`config.mk`:
```
export PLATFORM = ihp-sg13g2
export DESIGN_NAME = seq_mantissa_multiplier
export DESIGN_NICKNAME = d
export VERILOG_FILES = /design/src/rtl/seq_mantissa_multiplier_pkg.sv /design/src/rtl/seq_mantissa_multiplier_pp_group.sv /design/src/rtl/seq_mantissa_multiplier.sv
export SDC_FILE = /design/constraint.sdc
export NUM_CORES = 1
export LEC_CHECK = 0
export BUFFER_PORTS_ARGS = -buffer_cell sg13g2_buf_1
export CORE_ASPECT_RATIO = 0.7
export CORE_UTILIZATION = 50
export CTS_BUF_LIST = sg13g2_buf_4 sg13g2_buf_8
export DETAILED_ROUTE_END_ITERATION = 10
export PLACE_DENSITY = 0.69
export SYNTH_ARGS = -nofsm -noshare
export SYNTH_HDL_FRONTEND = slang
export SYNTH_SLANG_ARGS = --single-unit
```
`constraint.sdc`:
```
create_clock -name clk -period 5.2 [get_ports clk]
set_input_delay 0.78 -clock clk [delete_from_list [all_inputs] [get_ports clk]]
set_output_delay 0.78 -clock clk [all_outputs]
set_load 0.03 [all_outputs]
```
`src/rtl/seq_mantissa_multiplier_pkg.sv`:
```
// Shared types and constants for the sequential mantissa multiplier.
// State encodings are fixed; the unused code 2'd3 is treated as IDLE by the FSM.
package seq_mantissa_multiplier_pkg;

  typedef enum logic [1:0] {
    ST_IDLE = 2'd0,
    ST_CALC = 2'd1,
    ST_DONE = 2'd2
  } state_e;

  // FP32 mantissa geometry used by the enclosing FP multiply path.
  localparam int MANT_W = 24;
  localparam int PROD_W = 48;

  function automatic int cnt_width(input int n);
    return (n <= 1) ? 1 : $clog2(n);
  endfunction

endpackage

```
`src/rtl/seq_mantissa_multiplier_pp_group.sv`:
```
// Combinational partial product of a small multiplier group and a wide multiplicand,
// built as a sum of conditionally selected shifted copies of the multiplicand.
module mult_pp_group #(
  parameter int WIDTH          = 24,
  parameter int BITS_PER_CYCLE = 1
) (
  input  logic [2*WIDTH-1:0]        i_mcand,
  input  logic [BITS_PER_CYCLE-1:0] i_grp,
  output logic [2*WIDTH-1:0]        o_pp
);

  always_comb begin
    // NOTE: assign a default before the loop so no path leaves o_pp unassigned (no latch).
    o_pp = '0;
    for (int k = 0; k < BITS_PER_CYCLE; k++) begin
      if (i_grp[k]) o_pp = o_pp + (i_mcand << k);
    end
  end

endmodule

```
`src/rtl/seq_mantissa_multiplier.sv`:
```
// Multi-cycle unsigned shift-add multiplier retiring BITS_PER_CYCLE multiplier bits
// per clock, with valid/ready handshakes and optional early exit on a zero multiplier.
module seq_mantissa_multiplier
  import seq_mantissa_multiplier_pkg::*;
#(
  parameter int WIDTH          = 24,
  parameter int BITS_PER_CYCLE = 1,
  parameter bit EARLY_EXIT     = 1'b0
) (
  input  logic                 clk,
  input  logic                 rst_n,
  input  logic                 in_valid,
  output logic                 in_ready,
  input  logic [WIDTH-1:0]     a,
  input  logic [WIDTH-1:0]     b,
  output logic                 out_valid,
  input  logic                 out_ready,
  output logic [2*WIDTH-1:0]   out,
  output logic                 busy
);

  localparam int N  = WIDTH / BITS_PER_CYCLE;
  localparam int CW = cnt_width(N);

  if (BITS_PER_CYCLE < 1 || (WIDTH % BITS_PER_CYCLE) != 0) begin : g_param_check
    $fatal(1, "seq_mantissa_multiplier: BITS_PER_CYCLE must divide WIDTH");
  end

  state_e               r_state;
  logic [2*WIDTH-1:0]   r_mcand;
  logic [WIDTH-1:0]     r_mplier;
  logic [2*WIDTH-1:0]   r_acc;
  logic [CW-1:0]        r_cnt;
  logic [2*WIDTH-1:0]   r_out;
  logic                 r_out_valid;
  logic                 r_busy;

  logic [2*WIDTH-1:0]   w_pp;
  logic [2*WIDTH-1:0]   w_sum;
  logic [WIDTH-1:0]     w_mplier_next;
  logic                 w_last;
  logic                 w_accept;

  mult_pp_group #(
    .WIDTH          (WIDTH),
    .BITS_PER_CYCLE (BITS_PER_CYCLE)
  ) u_pp_group (
    .i_mcand (r_mcand),
    .i_grp   (r_mplier[BITS_PER_CYCLE-1:0]),
    .o_pp    (w_pp)
  );

  assign w_sum         = r_acc + w_pp;
  assign w_mplier_next = r_mplier >> BITS_PER_CYCLE;
  assign w_last        = (r_cnt == '0) || (EARLY_EXIT && (w_mplier_next == '0));

  // DONE lets a new operand pair in on the same edge the product is consumed.
  assign in_ready = (r_state == ST_CALC) ? 1'b0 :
                    (r_state == ST_DONE) ? out_ready : 1'b1;
  assign w_accept = in_valid & in_ready;

  always_ff @(posedge clk or negedge rst_n) begin
    // NOTE: datapath registers are reset too, so an aborted operation leaves nothing behind.
    if (!rst_n) begin
      r_state     <= ST_IDLE;
      r_mcand     <= '0;
      r_mplier    <= '0;
      r_acc       <= '0;
      r_cnt       <= '0;
      r_out       <= '0;
      r_out_valid <= 1'b0;
      r_busy      <= 1'b0;
    end else if (w_accept) begin
      // NOTE: non-blocking assignments so every register samples pre-edge values.
      r_state     <= ST_CALC;
      r_mcand     <= {{WIDTH{1'b0}}, a};
      r_mplier    <= b;
      r_acc       <= '0;
      r_cnt       <= CW'(N - 1);
      r_out_valid <= 1'b0;
      r_busy      <= 1'b1;
    end else begin
      case (r_state)
        ST_CALC: begin
          r_acc    <= w_sum;
          r_mcand  <= r_mcand << BITS_PER_CYCLE;
          r_mplier <= w_mplier_next;
          r_cnt    <= r_cnt - 1'b1;
          if (w_last) begin
            r_out       <= w_sum;
            r_out_valid <= 1'b1;
            r_busy      <= 1'b0;
            r_state     <= ST_DONE;
          end
        end
        ST_DONE: begin
          if (out_ready) begin
            r_out_valid <= 1'b0;
            r_state     <= ST_IDLE;
          end
        end
        default: r_state <= ST_IDLE;
      endcase
    end
  end

  assign out_valid = r_out_valid;
  assign busy      = r_busy;
  assign out       = r_out;

endmodule

```
# After elaboration in Yosys (flattened, before gate mapping)
# Index checks and enable logic that the tools add are counted.
[classes] n_addsub=2 n_eq_ne=4 mux=22 reduce_logical=8 n_bitwise=2
[op_table] op="48-bit two-way mux" count=5
[op_table] op="48-bit adder" count=1
[op_table] op="24-bit two-way mux" count=2
[op_table] op="5-bit two-way mux" count=2
[op_table] op="1-bit two-way mux" count=8
[op_table] op="2-bit two-way mux" count=3
[op_table] op="3-bit inequality test, second input constant" count=2
[op_table] op="3-bit AND reduction" count=2
[op_table] op="5-bit zero test" count=1
[op_table] op="5-bit by 1-bit subtractor with 5-bit output, second input constant" count=1
[op_table] op="2-bit case mux with 2 select lines" count=1
[op_table] op="2-bit AND reduction" count=2
[op_table] op="2-bit nonzero test" count=2
[op_table] op="3-bit nonzero test" count=1
[op_table] op="2-bit by 1-bit equality test with 1-bit output, second input constant" count=1
[op_table] op="2-bit equality test, second input constant" count=1
[op_table] op="1-bit case mux with 2 select lines" count=1
[op_table] op="1-bit AND" count=1
[op_table] op="1-bit inverter" count=1
[totals] ff_bits=177 in_bits=52 output_inout_bits=51

# Depth between registers and ports, before layout
# Gate-level depths: netlist (run 1).
[depth] ltp_word=6 ltp_mapped=16 ltp_nobuf=11

# Cells and area by module
# A second synthesis (run 1) with hierarchy kept.
[unflattened] hier_cells=1351 hier_area_um2=19704.0
[by_module_without_submodules] mod="seq_mantissa_multiplier" cells_each=1298 area_each_um2=19103.4 instances=1
[by_module_without_submodules] mod="mult_pp_group" cells_each=53 area_each_um2=600.6 instances=1

# Least setup slack after synthesis (run 1)
# Ideal clock, no wire load.
[synth_path] path_type="register to register" start="register r_acc[2]" end="register r_out[34], in the netlist out[34]" path_slack_ps=3247 period_less_slack_ps=1953 n_path_buf=3 arrival_ps=1821 path_stages_with_launch=15 setup_ps=131 cell_sequence="dfrbpq_1 -> buf_4 -> xnor2_1 -> nor3_1 -> a221oi_1 -> buf_2 -> a221oi_1 -> a221oi_1 -> a221oi_1 -> buf_4 -> o21ai_1 -> a21oi_1 -> nor2_2 -> mux2_1 -> o21ai_1"
[synth_between] elab_chain_cells=1
[synth_lines] element="from (decl)" line="seq_mantissa_multiplier.sv:32" text="logic [2*WIDTH-1:0] r_acc;"
[synth_lines] element="from (signal assigned)" line="seq_mantissa_multiplier.sv:85" text="r_acc <= w_sum;"
[synth_lines] element="48-bit adder" line="seq_mantissa_multiplier.sv:53" text="assign w_sum = r_acc + w_pp;"
[synth_lines] element="to (signal assigned)" line="seq_mantissa_multiplier.sv:90" text="r_out <= w_sum;"
[synth_lines] element="to (decl)" line="seq_mantissa_multiplier.sv:34" text="logic [2*WIDTH-1:0] r_out;"
# No other way between the ends.
# A chain may end at the register's enable or synchronous reset.

# Final worst setup path (run 1)
[layout_path] start="register r_mplier[0]" end="register r_out[38], in the netlist out[38]"
[layout_between] elab_chain_cells=2
[layout_lines] element="from (decl)" line="seq_mantissa_multiplier.sv:31" text="logic [WIDTH-1:0] r_mplier;"
[layout_lines] element="from (signal assigned)" line="seq_mantissa_multiplier.sv:87" text="r_mplier <= w_mplier_next;"
[layout_lines] element="48-bit two-way mux" line="seq_mantissa_multiplier_pp_group.sv:16" text="if (i_grp[k]) o_pp = o_pp + (i_mcand << k);"
[layout_lines] element="48-bit adder" line="seq_mantissa_multiplier.sv:53"
# No other way between the ends.

==> flow_summary.ini, run 1 <==
[clock_network]
cts-buffers-inserted = 49
cts_tree = done
postCtsSetupRepairBufs = 0
cts_resized = 0
cts_root_buf = buf_8
clk_latency_ns = 0.31
cts_max_level = 5
path_clk_slew_ns = 0.03
cts_buffer_depth = 3
hold_buffers = 0
cts_sinks = 177

[route]
drt_iter0_markers = 744
finalWirelength_um = 49340
viasPerCell = 6.456
wl_per_cell_um = 25.93
antenna_left = 0
drc_errors = 0
vias = 12290
dr.pass1.iters = 5

[synth]
seq_area_frac_synth_pct = 38.06
synth.avg_cell_area_um2 = 13.27
yosysWarnings = 1
synth.net_count = 1769
ys_seq_elements = 177
postSynthCellCount = 1717
synth_ff_type = dfrbpq_1
synth_area_um2 = 22790
synth_cell_types = 29

[worst_setup_path]
slowest_delay_ns = 0.28
crit_fanout = 8
endpoint_kind = register
path_cells = buf_1 -> buf_1 -> buf_1 -> buf_1 -> buf_1 -> buf_1 -> buf_1 -> a21oi_1 -> nor3_1 -> nand2_1 -> a21oi_1 -> o21ai_1 -> a21oi_1 -> nand2_1 -> a221oi_1 -> xnor2_1 -> a21oi_1
startpoint_type = register
timing.critical_path.mode_cell = buf_1
critical_path_required_ns = 5.38
cp_num_buf_inv = 7
cpMaxStageDelayCell = a221oi_1
path_delay_family = buffers and inverters
cp_data_arrival_time_ns = 3.18
path_class = reg2reg

[die]
tapCellCount = 0
pin_count = 103
start_util_pct = 51.42
die_area_um2 = 61990
rows = 46
die_y_um = 213.6
die_width_um = 290.2
coreArea_um2 = 44320

[worst_hold_path]
hold_path.class = reg2reg

[global_routing]
grt-ovfl-total = 0
antenna_found_initial = 0
grt_usage_pct = 10.39
grt_pass1_wl_um = 78440
grt_pass1_vias = 12350
grt_max_degree = 17

[sta]
setup-violations-final = 0
clock.fmax_ghz = 0.3337
min_period_ns = 2.997
finalHoldViolCount = 0
finalMaxSlewViolations = 0
fin_crit_sh_pct = 57.64
skew_ns = 0.007504
slew_headroom_pct = 78.43
rsz0062_at_grt = false
fin_tns_setup_ns = 0
worstMarginPinSlew_ns = 0.5408
drv_fanout = 1

[cells_and_area]
final_common_cell = o21ai_1
fin_nets = 1942
fillerInstances = 2548
post-route-util_pct = 55.97
area_growth_pct = 8.854
drive_above_1_share_pct = 2.680
most-common-layout-cells = o21ai_1, buf_1, nand2_1
antenna_cells = 0

[pwr]
leakage_uw = 1.327
powerDensity_nw_per_um2 = 287.0
worst_ir_drop_vdd_v = 0.004213
power.total_uw = 7120

[place]
dp_hpwl_um = 38810
port_buffers = 102
gp_congestion = 0.5278

[status]
outcome = complete, but fails checks
violations = max-fanout violations

[flow_run]
drv_cap = 0
## state kept, by name (all words and copies together) (netlist names)
name       cells
out_valid      1
busy           1
out           48
r_cnt          5
r_mcand       48
r_state        2
r_acc         48
r_mplier      24
## routing by layer
| metal | vias up | GRT usage (%) | wire length, um |
|---|---|---|---|
| Metal1 | 6390 | - | - |
| Metal2 | 5589 | 23.04 | 22980 |
| Metal3 | 302 | 18.66 | 24580 |
| Metal4 | 4 | 0.2678 | 1756 |
| Metal5 | - | 0 | 19 |
## Yosys cell counts (all sizes together), types with 17 or more instances
cell | n | area (um^2)
a21o | 27 | 342.9
a21oi | 69 | 626.0
a221oi | 20 | 290.3
a22oi | 95 | 1031
and2 | 33 | 299.4
buf | 182 | 1426
dfrbpq | 177 | 8671
inv | 111 | 604.2
nand2 | 191 | 1386
nand2b | 17 | 154.2
nand3 | 107 | 970.7
nand4 | 22 | 239.5
nor2 | 82 | 602.4
nor2b | 52 | 471.7
nor3 | 45 | 408.2
nor4 | 18 | 196.0
o21ai | 305 | 2767
xnor2 | 66 | 958.0
xor2 | 39 | 566.1
## per-stage QoR
stage | hold WS (ns) | cell area [um^2] | cells | worst slack [ns]
floorplan | 0.2678 | 22790 | 1717 | 3.247
global placement | 0.2695 | 23570 | 1839 | 2.433
detailed placement | 0.2743 | 23570 | 1839 | 2.276
CTS | 0.2816 | 24810 | 1903 | 2.262
global route | 0.2923 | 24810 | 1903 | 1.935
finish | 0.2763 | 24810 | 1903 | 2.203
## cells by family after synthesis
group,share of synthesized area [%]
xor+xnor,6.689
simple gates,23.36
mux,0.7963
flops,38.06
compound gates,22.19
buf+inv,8.911
## final timing paths
path                                           endpoint                     from  slack [ns]  cells after the start
worst max-delay path                out[38]$_DFFE_PN0P_  r_mplier[0]$_DFFE_PN0P_        2.20                     17
min in group asynchronous       r_mcand[38]$_DFFE_PN0P_                    rst_n        0.87                      1
worst min register to register      out[33]$_DFFE_PN0P_      out[33]$_DFFE_PN0P_        0.28                      2
worst min-delay path                out[33]$_DFFE_PN0P_      out[33]$_DFFE_PN0P_        0.28                      2
max in group asynchronous           out[28]$_DFFE_PN0P_                    rst_n        3.09                      6
worst max register to register      out[38]$_DFFE_PN0P_  r_mplier[0]$_DFFE_PN0P_        2.20                     17
## report_power, final
group	total, uW	internal, uW	switching, uW
combinational	2950	1070	1880
sequential	3040	2670	366
clock	1130	699	425
## cell type report
cell class	count	area [um^2]	share of cell area, %
repair buffers	304	2206	8.894
flip-flops and latches	177	8671	34.95
clock buffers	49	1156	4.659
clock inverters	15	81.65	0.3291
multi-input cells	1247	12090	48.73
inverters	111	604.2	2.436
## worst reg2reg max path, stage by stage, from the launching register on
cell	delay [ns]
dfrbpq_1	0.23
buf_1	0.20
buf_1	0.21
buf_1	0.17
buf_1	0.20
buf_1	0.20
buf_1	0.20
buf_1	0.19
a21oi_1	0.06
nor3_1	0.12
nand2_1	0.10
a21oi_1	0.08
o21ai_1	0.13
a21oi_1	0.16
nand2_1	0.08
a221oi_1	0.28
xnor2_1	0.17
a21oi_1	0.09
Note: power is estimated with default switching activity, not from simulation.
==> inputs of run 2 (changes only) <==
==> constraint.sdc (replaced) <==
create_clock -name clk -period 2.8 [get_ports clk]
set_input_delay 0.42 -clock clk [delete_from_list [all_inputs] [get_ports clk]]
set_output_delay 0.42 -clock clk [all_outputs]
set_load 0.03 [all_outputs]
==> run 2 against run 1 <==
The run still ends with max-fanout violations unresolved. Worst hold slack gained 0.0025 ns. Via count increased by 1.8%. Critical path type unchanged. Largest cell class unchanged. Flip-flop and latch count stayed put. Highest routed layer unchanged. Non-clock buffer count is 27 higher.
==> flow_summary.ini, run 2 (synthesized netlist as in run 1, its figures left out) <==
[sta]
rsz0062_at_grt = false
setup-violations-final = 0
clock.fmax_ghz = 0.3947
skew_ns = 0.008667
worstMarginPinSlew_ns = 0.4707
fin_tns_setup_ns = 0
finalHoldViolCount = 0
min_period_ns = 2.534
slew_headroom_pct = 81.23
drv_fanout = 1
hold_ws_ns = 0.2788
fin_crit_sh_pct = 90.48
finalMaxSlewViolations = 0

[cells_and_area]
antenna_cells = 0
final_common_cell = buf_1
fillerInstances = 2555
post-route-util_pct = 56.44
most-common-layout-cells = buf_1, o21ai_1, nand2_1
fin_nets = 1969
drive_above_1_share_pct = 3.005
area_growth_pct = 9.769

[route]
drt_iter0_markers = 704
finalWirelength_um = 51280
wl_per_cell_um = 26.57
dr.pass1.iters = 4
vias = 12510
viasPerCell = 6.482
antenna_left = 0
drc_errors = 0

[global_routing]
grt_usage_pct = 10.79
grt_max_degree = 17
grt_pass1_vias = 12720
grt_pass1_wl_um = 81110
antenna_found_initial = 0
grt-ovfl-total = 0

[worst_setup_path]
crit_fanout = 8
cp_data_arrival_time_ns = 2.72
path_cells = buf_1 -> buf_1 -> nand2_1 -> a21o_1 -> a221oi_1 -> a221oi_1 -> a221oi_1 -> nor2_1 -> nor4_1 -> nor3_1 -> xor2_1 -> o21ai_1
cpMaxStageDelayCell = a221oi_1
critical_path_required_ns = 2.98
reg2reg_setup_slack_ns = 0.27
timing.critical_path.mode_cell = a221oi_1
startpoint_type = register
path_class = reg2reg
slowest_delay_ns = 0.30
endpoint_kind = register

[pwr]
leakage_uw = 1.308
powerDensity_nw_per_um2 = 534.5
worst_ir_drop_vdd_v = 0.02339

[place]
port_buffers = 102
gp_congestion = 0.5297
dp_hpwl_um = 40200

[die]
die_y_um = 213.6
tapCellCount = 0
pin_count = 103
coreArea_um2 = 44320
die_area_um2 = 61990
die_width_um = 290.2
start_util_pct = 51.42
rows = 46

[status]
violations = max-fanout violations
outcome = complete, but fails checks

[clock_network]
path_clk_slew_ns = 0.03
cts_max_level = 5
cts_tree = done
cts_root_buf = buf_8
cts_sinks = 177
clk_latency_ns = 0.31
cts_buffer_depth = 3
cts-buffers-inserted = 49
hold_buffers = 0

[flow_run]
drv_cap = 0

[worst_hold_path]
hold_path.class = reg2reg
[run 2: changes by cell type in the layout (fill, tap and decap cells not counted), sizes merged]
cell / change
buf: +27
[run 2: layout make-up]
| type | instances | area, um^2 | area share (%) |
|---|---|---|---|
| Clock buffer | 49 | 1156 | 4.620 |
| Clock inverter | 15 | 81.65 | 0.3264 |
| Inverter | 111 | 604.2 | 2.415 |
| Multi-Input combinational cell | 1247 | 12090 | 48.32 |
| Sequential cell | 177 | 8671 | 34.66 |
| Timing Repair Buffer | 331 | 2415 | 9.654 |
[run 2: layer usage]
metal / global-route usage (%) / routed length, um / part of all wire [%] / up-vias
Metal3: 19.68 / 25870 / 50 / 303
Metal4: 0.03523 / 1349 / 2.6 / 6
Metal2: 23.78 / 24020 / 47 / 5746
Metal1: - / - / - / 6455
Metal5: 0 / 37 / 0.072 / -
[run 2: worst paths after layout]
check / start / cells past startpoint / to
setup / recovery: r_mplier[0]$_DFFE_PN0P_ / 12 / out[42]$_DFFE_PN0P_
hold / removal: out[26]$_DFFE_PN0P_ / 2 / out[26]$_DFFE_PN0P_
setup reg to reg: r_mplier[0]$_DFFE_PN0P_ / 12 / out[42]$_DFFE_PN0P_
hold reg to reg: out[26]$_DFFE_PN0P_ / 2 / out[26]$_DFFE_PN0P_
max in group asynchronous: rst_n / 4 / r_mcand[18]$_DFFE_PN0P_
min in group asynchronous: rst_n / 1 / r_cnt[2]$_DFFE_PN0P_
[run 2: power breakdown]
group	internal (uW)	switching, uW	total, uW
combinational	2030	3530	5560
sequential	4970	736	5700
clock	1300	805	2100
[run 2: critical path: cells and delay by family (launching register included)]
family	cells	cell delay, ns
buf+inv	2	0.38
xor+xnor	1	0.12
simple gates	4	0.77
compound gates	5	0.88
flops	1	0.26
[run 2: stage by stage]
step                      setup WS (ns)  std cells  power [uW]  cell area, um^2
after global placement           0.3272       1863       11020            23750
final                            0.2665       1930       13370            25020
after floorplan                  0.8474       1717        9687            22790
after CTS                        0.2726       1927       13310            24990
after global routing            0.03458       1930       14210            25020
after detailed placement         0.2885       1863       11190            23750
[run 2: timing repair]
action / CTS / global route
setup buffers: 0 / 3
endpoints found under the hold margin: 0 / 0
endpoints found under the setup margin: 0 / 2
resized for setup: 0 / 0
==> inputs of run 3 (changes only) <==
--- a/config.mk
+++ b/config.mk
@@ -9,8 +9,11 @@
 export CORE_ASPECT_RATIO = 0.7
 export CORE_UTILIZATION = 50
 export CTS_BUF_LIST = sg13g2_buf_4 sg13g2_buf_8
+export CTS_CLUSTER_SIZE = 8
 export DETAILED_ROUTE_END_ITERATION = 10
+export GPL_TIMING_DRIVEN = 0
 export PLACE_DENSITY = 0.69
 export SYNTH_ARGS = -nofsm -noshare
 export SYNTH_HDL_FRONTEND = slang
 export SYNTH_SLANG_ARGS = --single-unit
+export TNS_END_PERCENT = 50
==> run 3 against run 2 <==
The run still ends with max-fanout violations unresolved. Worst hold slack lost 0.0025 ns. Clock power is essentially flat. Register-to-register slack lost 0.16 ns. Count of clock-buffer cells in the layout is the same. Wire length grew 31%. Design area grew 6.0%. Global-route usage grew 3.2 points. Non-clock buffer count grew 137. Sequential power shrank 7.2%. Via count grew 13%. Clock skew grew 0.0029 ns. Flip-flop and latch count is the same. Highest routed layer unchanged.
==> flow_summary.ini, run 3 (synthesized netlist as in run 1, its figures left out) <==
[cells_and_area]
multi_input_area_um2 = 12170
area_growth_pct = 16.33
post-route-util_pct = 59.82
fin_nets = 2106
drive_above_1_share_pct = 6.096
fin_cells = 2067
most-common-layout-cells = buf_1, o21ai_1, nand2_1
register_area_um2 = 8671
antenna_cells = 0
fillerInstances = 2478
final_common_cell = buf_1

[route]
finalWirelength_um = 67360
drc_errors = 0
wl_per_cell_um = 32.59
vias = 14120
viasPerCell = 6.833
antenna_left = 0
dr.pass1.iters = 5
drt_iter0_markers = 1112

[die]
coreArea_um2 = 44320
tapCellCount = 0
die_y_um = 213.6
pin_count = 103
start_util_pct = 51.42
die_area_um2 = 61990
rows = 46
die_width_um = 290.2

[sta]
fin_crit_sh_pct = 96.10
drv_fanout = 1
finalHoldViolCount = 0
worstMarginPinSlew_ns = 0.4659
finalMaxSlewViolations = 0
slew_headroom_pct = 81.42
fin_tns_setup_ns = 0
rsz0062_at_grt = false
skew_ns = 0.01161
min_period_ns = 2.691
setup-violations-final = 0
clock.fmax_ghz = 0.3716

[worst_setup_path]
path_class = reg2reg
slowest_delay_ns = 0.17
path_cells = buf_4 -> buf_4 -> buf_4 -> buf_4 -> buf_8 -> buf_4 -> buf_8 -> buf_2 -> buf_8 -> buf_4 -> buf_8 -> buf_4 -> buf_8 -> buf_2 -> buf_8 -> buf_4 -> buf_8 -> nand2_1 -> nor3_1 -> o21ai_1 -> nand4_1
cp_data_arrival_time_ns = 2.89
cpMaxStageDelayCell = dfrbpq_1
crit_fanout = 8
timing.critical_path.mode_cell = buf_4
startpoint_type = register
endpoint_kind = register
critical_path_required_ns = 3.00

[global_routing]
grt_max_degree = 17
antenna_found_initial = 0
grt_usage_pct = 14.04
grt_pass1_wl_um = 99680
grt_pass1_vias = 13720
grt-ovfl-total = 0

[clock_network]
cts_buffer_depth = 3
cts_root_buf = buf_8
cts-buffers-inserted = 49
clk_latency_ns = 0.32
cts_max_level = 5
path_clk_slew_ns = 0.03
cts_sinks = 177
cts_tree = done

[pwr]
worst_ir_drop_vdd_v = 0.01074
powerDensity_nw_per_um2 = 550.6
leakage_uw = 1.238

[place]
dp_hpwl_um = 53430
gp_congestion = 0.5215
dp.cells = 1986
port_buffers = 102

[status]
outcome = complete, but fails checks
violations = max-fanout violations

[worst_hold_path]
hold_path.class = reg2reg

[flow_run]
drv_cap = 0
run 3: through the flow:
stage / power [uW] / hold WS (ns) / area [um^2] / setup slack [ns]
global placement: 11380 / 0.2687 / 23530 / -2.251
detailed placement: 11990 / 0.2738 / 24740 / -1.576
finish: 14600 / 0.2763 / 26510 / 0.1093
floorplan: 9687 / 0.2678 / 22790 / 0.8474
CTS: 14260 / 0.2714 / 26230 / 0.009930
global route: 15310 / 0.2685 / 26510 / 0.001874
run 3: final timing paths:
| check | startpoint | to | slack [ns] | depth (start not counted) |
|---|---|---|---|---|
| max | r_mplier[0]$_DFFE_PN0P_ | out[35]$_DFFE_PN0P_ | 0.11 | 21 |
| min | out[28]$_DFFE_PN0P_ | out[28]$_DFFE_PN0P_ | 0.28 | 2 |
| max reg2reg | r_mplier[0]$_DFFE_PN0P_ | out[35]$_DFFE_PN0P_ | 0.11 | 21 |
| min reg2reg | out[28]$_DFFE_PN0P_ | out[28]$_DFFE_PN0P_ | 0.28 | 2 |
| max in group asynchronous | rst_n | r_mcand[11]$_DFFE_PN0P_ | 1.12 | 6 |
| min in group asynchronous | rst_n | r_mcand[44]$_DFFE_PN0P_ | 0.71 | 3 |
run 3: worst max-delay path: cells and delay by family, from the launching register on:
family / cells / cell delay, ns
simple gates: 3 / 0.26
flops: 1 / 0.17
compound gates: 1 / 0.12
buf+inv: 17 / 2.00
run 3: power breakdown:
| group | internal (uW) | switching, uW |
|---|---|---|
| clock | 1300 | 822 |
| combinational | 2520 | 4660 |
| sequential | 4960 | 334 |
| total | 8780 | 5820 |
run 3: metal layers:
layer / wire (um) / vias up / GRT usage [%]
Metal5: 857 / - / 0.2704
Metal4: 4498 / 66 / 0.4017
Metal3: 34660 / 785 / 26.34
Metal2: 27350 / 6553 / 29.29
Metal1: - / 6720 / -
run 3: cell type report:
cell class / count / share of cell area (%)
inverters: 111 / 2.286
clock inverters: 15 / 0.3080
flip-flops and latches: 177 / 32.71
clock buffers: 49 / 4.360
repair buffers: 287 / 8.904
multi-input cells: 1247 / 45.90
plain buffers: 181 / 5.537
run 3: what timing repair did:
item                                    in CTS  in global routing
resized for setup                           46                 28
endpoints found under the setup margin      93                 67
pin swaps                                    6                 15
hold buffers                                 0                  0
setup buffers                                6                 12
